===== src/rtl/seq_divider_pkg.sv =====
// Shared types and constants for the sequential shift-subtract divider.
package div_pkg;

   typedef enum logic [2:0] {
      IDLE,
      CHECK,
      ITER,
      FIX,
      DONE
   } div_state_t;

   localparam int unsigned DIV_N = 8;

   // Error quotient is all ones at any width; replicate this bit N times.
   localparam logic DIV_ERR_Q_BIT = 1'b1;

endpackage


===== src/rtl/seq_divider_step.sv =====
// One restoring-division iteration: shift {rem,q} left, then conditionally subtract the divisor.
module div_step #(
   parameter int unsigned N = 8
) (
   input  logic [N:0]   rem,
   input  logic [N-1:0] q,
   input  logic [N:0]   div,
   output logic [N:0]   rem_next,
   output logic [N-1:0] q_next
);

   logic [N:0]   rem_s;
   logic [N+1:0] trial;

   always_comb begin
      rem_s = {rem[N-1:0], q[N-1]};
      trial = {1'b0, rem_s} - {1'b0, div};
      if (!trial[N+1]) begin
         rem_next = trial[N:0];
         q_next   = {q[N-2:0], 1'b1};
      end else begin
         rem_next = rem_s;
         q_next   = {q[N-2:0], 1'b0};
      end
   end

endmodule


===== src/rtl/seq_divider.sv =====
// Sequential divider: 2N-bit dividend / N-bit divisor with div-by-zero and overflow flags.
// Define DIV_SIGNED_EN for two's-complement operands; default build is unsigned.
module seq_divider
   import div_pkg::*;
#(
   parameter int unsigned N = DIV_N
) (
   input  logic           clk,
   input  logic           rst,
   input  logic           valid,
   input  logic [2*N-1:0] D,
   input  logic [N-1:0]   B,
   output logic           busy,
   output logic           done,
   output logic [N-1:0]   Q,
   output logic [N-1:0]   R,
   output logic           div_zero,
   output logic           overflow
);

   localparam int unsigned CNT_W = $clog2(N);

   div_state_t       state;
   logic [2*N-1:0]   d_mag;
   logic [N:0]       b_mag;
   logic [N:0]       rem;
   logic [N-1:0]     q;
   logic [CNT_W-1:0] cnt;
   logic [N:0]       rem_next;
   logic [N-1:0]     q_next;
`ifdef DIV_SIGNED_EN
   localparam logic [N-1:0] HALF = {1'b1, {(N-1){1'b0}}};
   logic sign_q;
   logic sign_r;
`endif

   div_step #(.N(N)) u_step (
      .rem      (rem),
      .q        (q),
      .div      (b_mag),
      .rem_next (rem_next),
      .q_next   (q_next)
   );

   always_ff @(posedge clk) begin
      if (rst) begin
         state    <= IDLE;
         busy     <= 1'b0;
         done     <= 1'b0;
         div_zero <= 1'b0;
         overflow <= 1'b0;
         Q        <= '0;
         R        <= '0;
         d_mag    <= '0;
         b_mag    <= '0;
         rem      <= '0;
         q        <= '0;
         cnt      <= '0;
`ifdef DIV_SIGNED_EN
         sign_q   <= 1'b0;
         sign_r   <= 1'b0;
`endif
      end else begin
         done <= 1'b0;
         case (state)
            IDLE: begin
               if (valid) begin
`ifdef DIV_SIGNED_EN
                  d_mag  <= D[2*N-1] ? (~D + 1'b1) : D;
                  b_mag  <= B[N-1] ? (~{1'b1, B} + 1'b1) : {1'b0, B};
                  sign_q <= D[2*N-1] ^ B[N-1];
                  sign_r <= D[2*N-1];
`else
                  d_mag  <= D;
                  b_mag  <= {1'b0, B};
`endif
                  busy     <= 1'b1;
                  div_zero <= 1'b0;
                  overflow <= 1'b0;
                  state    <= CHECK;
               end
            end
            CHECK: begin
               if (b_mag == '0) begin
                  div_zero <= 1'b1;
                  Q        <= {N{DIV_ERR_Q_BIT}};
                  R        <= '0;
                  done     <= 1'b1;
                  state    <= DONE;
               end else if ({1'b0, d_mag[2*N-1:N]} >= b_mag) begin
                  overflow <= 1'b1;
                  Q        <= {N{DIV_ERR_Q_BIT}};
                  R        <= '0;
                  done     <= 1'b1;
                  state    <= DONE;
               end else begin
                  rem   <= {1'b0, d_mag[2*N-1:N]};
                  q     <= d_mag[N-1:0];
                  cnt   <= '0;
                  state <= ITER;
               end
            end
            ITER: begin
               rem <= rem_next;
               q   <= q_next;
               cnt <= cnt + 1'b1;
               if (cnt == CNT_W'(N - 1))
                  state <= FIX;
            end
            FIX: begin
`ifdef DIV_SIGNED_EN
               // A negative quotient may reach -2^(N-1); a positive one stops at 2^(N-1)-1.
               if (sign_q ? (q > HALF) : (q >= HALF)) begin
                  overflow <= 1'b1;
                  Q        <= {N{DIV_ERR_Q_BIT}};
                  R        <= '0;
               end else begin
                  Q <= sign_q ? (~q + 1'b1) : q;
                  R <= sign_r ? (~rem[N-1:0] + 1'b1) : rem[N-1:0];
               end
`else
               Q <= q;
               R <= rem[N-1:0];
`endif
               done  <= 1'b1;
               state <= DONE;
            end
            DONE: begin
               busy  <= 1'b0;
               state <= IDLE;
            end
            default: state <= IDLE;
         endcase
      end
   end

endmodule


===== config.mk =====
export PLATFORM = ihp-sg13g2
export DESIGN_NAME = seq_divider
export DESIGN_NICKNAME = d
export VERILOG_FILES = /design/src/rtl/seq_divider_pkg.sv /design/src/rtl/seq_divider_step.sv /design/src/rtl/seq_divider.sv
export SDC_FILE = /design/constraint.sdc
export NUM_CORES = 1
export LEC_CHECK = 0
export BUFFER_PORTS_ARGS = -buffer_cell sg13g2_buf_2
export CORE_UTILIZATION = 40
export DETAILED_ROUTE_END_ITERATION = 16
export GPL_ROUTABILITY_DRIVEN = 1
export SLEW_MARGIN = 20
export SYNTH_ARGS = -nofsm -noshare
export SYNTH_HDL_FRONTEND = slang
export SYNTH_SLANG_ARGS = --single-unit

===== constraint.sdc =====
create_clock -name clk -period 1.45 [get_ports clk]
set_clock_uncertainty 0.1 [all_clocks]
set_input_delay 0.145 -clock clk [delete_from_list [all_inputs] [get_ports clk]]
set_output_delay 0.145 -clock clk [all_outputs]
set_load 0.02 [all_outputs]

==> results.cfg, run 1 <==
[detailed_routing]
wl_um = 14200
drtIter0Drc = 274
post_drt_wl_per_cell_um = 21.7
drc = 0
via_per_inst = 5.42
dr.pass1.iters = 4
ant_nets = 0
vias = 3553

[timing]
final-setup-viol-count = 11
tns_ps = -327
drv_fanout = 1
hold_violations = 0
fin_crit_sh = 1.04
final.min_clock_period_ps = 1510
maxSlewViolCount = 0
relSlewSlack = 0.915
clock.fmax_mhz = 664
rsz0062_at_grt = true
worst_pin_slew_ps = 214
fin_ws_ps = -56.5

[layout]
fin_util = 0.560
drive_above_1_share = 0.183
fill_cells = 922
n_antenna_cell = 0
syn2layout_area_growth_pct = 34.9
nets = 670
multi_input_area_um2 = 2970
stdcell_count = 655
ff_latch_area_um2 = 3250

[worst_setup_path]
reg2reg_depth = 10
cp_slowest_cell = dfrbpq_2
crit_arrival_ps = 1610
slowest_delay_ps = 200
critPathKind = reg -> reg
rrSetupSlack_ps = -60
critPathLaunchType = flip-flop
critPathBufInv = 2
path_cells = nor2b_1 -> o21ai_1 -> a221oi_1 -> a22oi_1 -> nor2_2 -> buf_8 -> buf_8 -> mux2_1 -> o21ai_1 -> a21oi_1
crit_end = rem[3]
r2r_start = b_mag[1]
reg2reg_to = rem[3]
crit_fanout = 6
cp_top_family = compound AO/OA/AOI/OAI gates
crit_required_ps = 1550
cp.depth = 10
endpoint_kind = flip-flop
critPathLaunch = b_mag[1]

[yosys]
yosysMostFrequentCell = dfrbpq_1
syn_avg_cell_area_um2 = 15.6
netlist_area_um2 = 6670
synth_top_area_share = 0.485
ys_types = 34
yosys-top-cells-count = 66 x dfrbpq_1, 61 x nand2_1, 44 x nor2_1
ys_ff_latch = 66
synth_flop_cell = dfrbpq_1
synthCells = 427
synthTopCellsByArea = dfrbpq_1 48%, nand2_1 6.6%, a21oi_1 5.3%, a221oi_1 5.0%, nor2_1 4.8%
yosys.area.top_type = dfrbpq_1
ys_warn_count = 1
ys_seq_area_frac = 0.485

[grt]
grt_pass1_vias = 3476
grt.overflow.total = 0
antenna_found_initial = 0
grt_usage = 0.0732
grt_max_degree = 17
grt_pass1_wl_um = 22100

[floorplanning]
initial_core_util = 0.416
rows = 33
die_w_um = 164
chipHeight_um = 164
coreArea_um2 = 16000
tap-cell-count = 0
dieArea_um2 = 26900
num_io_pins = 47

[clock_network]
clk_pin_slew_ps = 30
cts-root-buf = buf_4
cts_buffers = 17
clockBufferDepth = 2
cts_tree = built
cts_htree_levels = 4
cts.sinks = 66
clk_latency_ps = 330

[power]
powerDensity_nw_per_um2 = 571
total_power_mw = 5.14
power.leakage_nw = 487
ir_drop_v = 0.00856

[place]
place_inst = 581
io_buffers = 46
place_ws_ps = -89.5
hpwlAfterDp_um = 10600
gp_congestion = 0.482

[min_path]
hold_start = d_mag[5]
hold_class = reg -> reg

[outcome]
violations = fanout limit, setup timing
status = finished with violations

[flow_run]
cap_violations = 0
## flip-flops by register name, summed over array words and instances, names as in the netlist, 3 cells and up
name   cells
d_mag     16
Q          8
R          8
b_mag      8
q          8
rem        8
cnt        3
state      3
## worst min path at each step
stage                     slack (ps)  depth (start not counted)   endpoint
final                            200                          2   d_mag[5]
after global routing             200                          3  d_mag[13]
after CTS                        210                          2   d_mag[5]
after detailed placement         200                          2   d_mag[5]
after global placement           190                          2   d_mag[4]
after floorplan                  150                          2   b_mag[0]
## cells in the final DEF (no fill, tap or decap), types with 24 or more instances in the layout
| cell | instances |
|---|---|
| a21oi_1 | 35 |
| buf_1 | 68 |
| buf_2 | 59 |
| buf_8 | 24 |
| dfrbpq_1 | 59 |
| dlygate4sd3_1 | 26 |
| inv_1 | 44 |
| nand2_1 | 61 |
| nor2_1 | 44 |
| o21ai_1 | 26 |
| tiehi | 66 |
## tightest hold or removal path, delay by kind of cell (launching register included)
family	cells	cell delay [ps]
flops	1	180
compound gates	1	60
simple gates	1	30
## area by class of cell
type / count / share of cell area
Multi-Input combinational cell: 298 / 0.330
Tie cell: 66 / 0.0533
Timing Repair Buffer: 162 / 0.184
Sequential cell: 66 / 0.361
Clock buffer: 17 / 0.0436
Inverter: 32 / 0.0198
Clock inverter: 14 / 0.00847
## stage by stage
step | hold slack [ps] | cell area [µm²]
3_3_place_gp | 190 | 7790
4_1_cts | 206 | 8770
5_1_grt | 204 | 8990
3_5_place_dp | 196 | 7790
2_1_floorplan | 151 | 7140
6_report | 202 | 8990
## per-layer routing
metal   vias up  track usage  wire length [µm]
Metal5        -            0                18
Metal4        2            0               622
Metal3       92        0.106              5560
Metal2     1561        0.197              8010
Metal1     1898            -                 -
## power by group
group / switching, mW / internal [mW] / total (mW)
clock: 0.546 / 0.860 / 1.41
sequential: 0.0673 / 2.66 / 2.73
combinational: 0.535 / 0.467 / 1.00
total: 1.15 / 3.99 / 5.14
## cell families after synthesis
logic type             synth area share
buffers and inverters            0.0814
other                           0.00109
AND/OR/NAND/NOR                   0.229
AO/OA/AOI/OAI                     0.169
XOR/XNOR                         0.0131
multiplexers                     0.0218
flip-flops                        0.485
## what timing repair did
action	CTS	global route
setup endpoints to repair	16	34
setup buffers	8	10
resized for setup	6	30
pin swaps	13	35
hold buffers	26	0
hold endpoints to repair	26	0
(Power assumes the default switching activity.)
==> inputs of run 2 (changes only) <==
--- a/config.mk
+++ b/config.mk
@@ -9,6 +9,7 @@
 export CORE_UTILIZATION = 40
 export DETAILED_ROUTE_END_ITERATION = 16
 export GPL_ROUTABILITY_DRIVEN = 1
+export SKIP_LAST_GASP = 1
 export SLEW_MARGIN = 20
 export SYNTH_ARGS = -nofsm -noshare
 export SYNTH_HDL_FRONTEND = slang
==> run 2 against run 1 <==
The flow still finishes with violations (fanout limit, setup timing). Design area about the same. Clock power barely moved. Die area is the same. Register-to-register slack hardly changed. Sequential power is essentially flat. Cell count unchanged. Count of clock-buffer cells in the layout did not move. Critical path type unchanged. Critical endpoint is now rem[1]. Largest power group unchanged.
==> results.cfg, run 2 (synthesis gave the netlist of run 1 again) <==
[detailed_routing]
via_per_inst = 5.39
dr.pass1.iters = 4
vias = 3528
drtIter0Drc = 237
wl_um = 14100
ant_nets = 0
post_drt_wl_per_cell_um = 21.5
drc = 0

[place]
io_buffers = 46
hpwlAfterDp_um = 10600
place_area_um2 = 7790
gp_congestion = 0.482

[floorplanning]
chipHeight_um = 164
rows = 33
num_io_pins = 47
dieArea_um2 = 26900
coreArea_um2 = 16000
tap-cell-count = 0
die_w_um = 164
initial_core_util = 0.416

[min_path]
holdPathEnd = d_mag[5]
hold_class = reg -> reg
hold_start = d_mag[5]
min_path_cells = 2

[clock_network]
clk_latency_ps = 340
cts-root-buf = buf_4
clockBufferDepth = 2
cts_tree = built
cts_buffers = 17
cts.sinks = 66
cts_htree_levels = 4
clk_pin_slew_ps = 40

[grt]
grt_pass1_wl_um = 22100
grt_max_degree = 17
grt_usage = 0.0732
grt_pass1_vias = 3476
antenna_found_initial = 0
grt.overflow.total = 0

[power]
powerDensity_nw_per_um2 = 571
ir_drop_v = 0.00860
total_power_mw = 5.13
power.leakage_nw = 487

[timing]
worst_pin_slew_ps = 207
fin_crit_sh = 1.04
rsz0062_at_grt = true
final.min_clock_period_ps = 1510
final-setup-viol-count = 10
maxSlewViolCount = 0
fin_ws_ps = -58.8
holdWs_ps = 202
relSlewSlack = 0.918
drv_fanout = 1
clock.fmax_mhz = 663
hold_violations = 0

[layout]
syn2layout_area_growth_pct = 34.8
postLayoutCellArea_um2 = 8990
regMostFlops = d_mag
most-common-layout-cells = 69 x buf_1, 66 x tiehi, 61 x nand2_1, 59 x dfrbpq_1, 58 x buf_2
n_antenna_cell = 0
nets = 670
largest_reg_flops = 16
final_common_cell = buf_1
drive_above_1_share = 0.180
fin_util = 0.560

[outcome]
violations = fanout limit, setup timing
status = finished with violations

[worst_setup_path]
crit_required_ps = 1560
critPathLaunchType = flip-flop
worst_path_most_repeated_cell = o21ai_1
crit_arrival_ps = 1620
reg2reg_depth = 9
path_cells = nor2b_1 -> o21ai_1 -> a221oi_1 -> a22oi_1 -> nor2_2 -> buf_8 -> mux2_1 -> o21ai_1 -> nor3_2
slowest_delay_ps = 200
critPathKind = reg -> reg
rrSetupSlack_ps = -60
cp_slowest_cell = dfrbpq_2
r2r_start = b_mag[1]
crit_fanout = 6
reg2reg_to = rem[1]
endpoint_kind = flip-flop

[flow_run]
cap_violations = 0
## run 2: cell types whose count changed in the layout (fill, tap and decap cells not counted)
cell	previous run	this run
buf_1	68	69
a21oi_2	6	5
buf_2	59	58
a21oi_1	35	36
## run 2: power breakdown
part           switching, mW  internal, mW
Combinational          0.532         0.465
Sequential            0.0672          2.66
Clock                  0.548         0.860
Total                   1.15          3.99
## run 2: per-stage QoR
| stage | cells | setup TNS [ps] | setup WS [ps] |
|---|---|---|---|
| floorplan | 492 | 0 | 48.6 |
| global placement | 581 | -119 | -44.6 |
| detailed placement | 581 | -519 | -89.5 |
| CTS | 646 | -229 | -41.3 |
| global route | 655 | -2640 | -168 |
| finish | 655 | -298 | -58.8 |
## run 2: worst max path at each step
stage	to	slack, ps	start
finish	rem[1]	-60	b_mag[1]
global route	rem[1]	-170	b_mag[0]
CTS	rem[7]	-40	b_mag[1]
detailed placement	rem[5]	-90	b_mag[1]
global placement	rem[3]	-40	b_mag[1]
floorplan	rem[2]	50	b_mag[1]
## run 2: routing by layer
metal	global-route usage	wire [µm]
Metal5	0	0
Metal4	0	608
Metal3	0.106	5530
Metal2	0.197	7970
## run 2: cell type report
cell class / instances / area, µm²
clock buffers: 17 / 392
clock inverters: 14 / 76.2
fillers: 924 / 7060
inverters: 32 / 178
multi-input cells: 298 / 2960
flip-flops and latches: 66 / 3250
tie cells: 66 / 479
repair buffers: 162 / 1650
## run 2: worst max-delay path: cells and delay by family (launching register included)
| kind | cells | cell delay [ps] |
|---|---|---|
| compound gates | 4 | 560 |
| simple gates | 3 | 270 |
| flops | 1 | 200 |
| mux | 1 | 170 |
| buf+inv | 1 | 110 |
## run 2: repair_timing
action	in CTS	in global routing
gates resized for setup	6	28
hold buffers	26	0
hold endpoints to repair	26	0
pin swaps	12	32
setup buffers	8	10
setup endpoints to repair	16	34
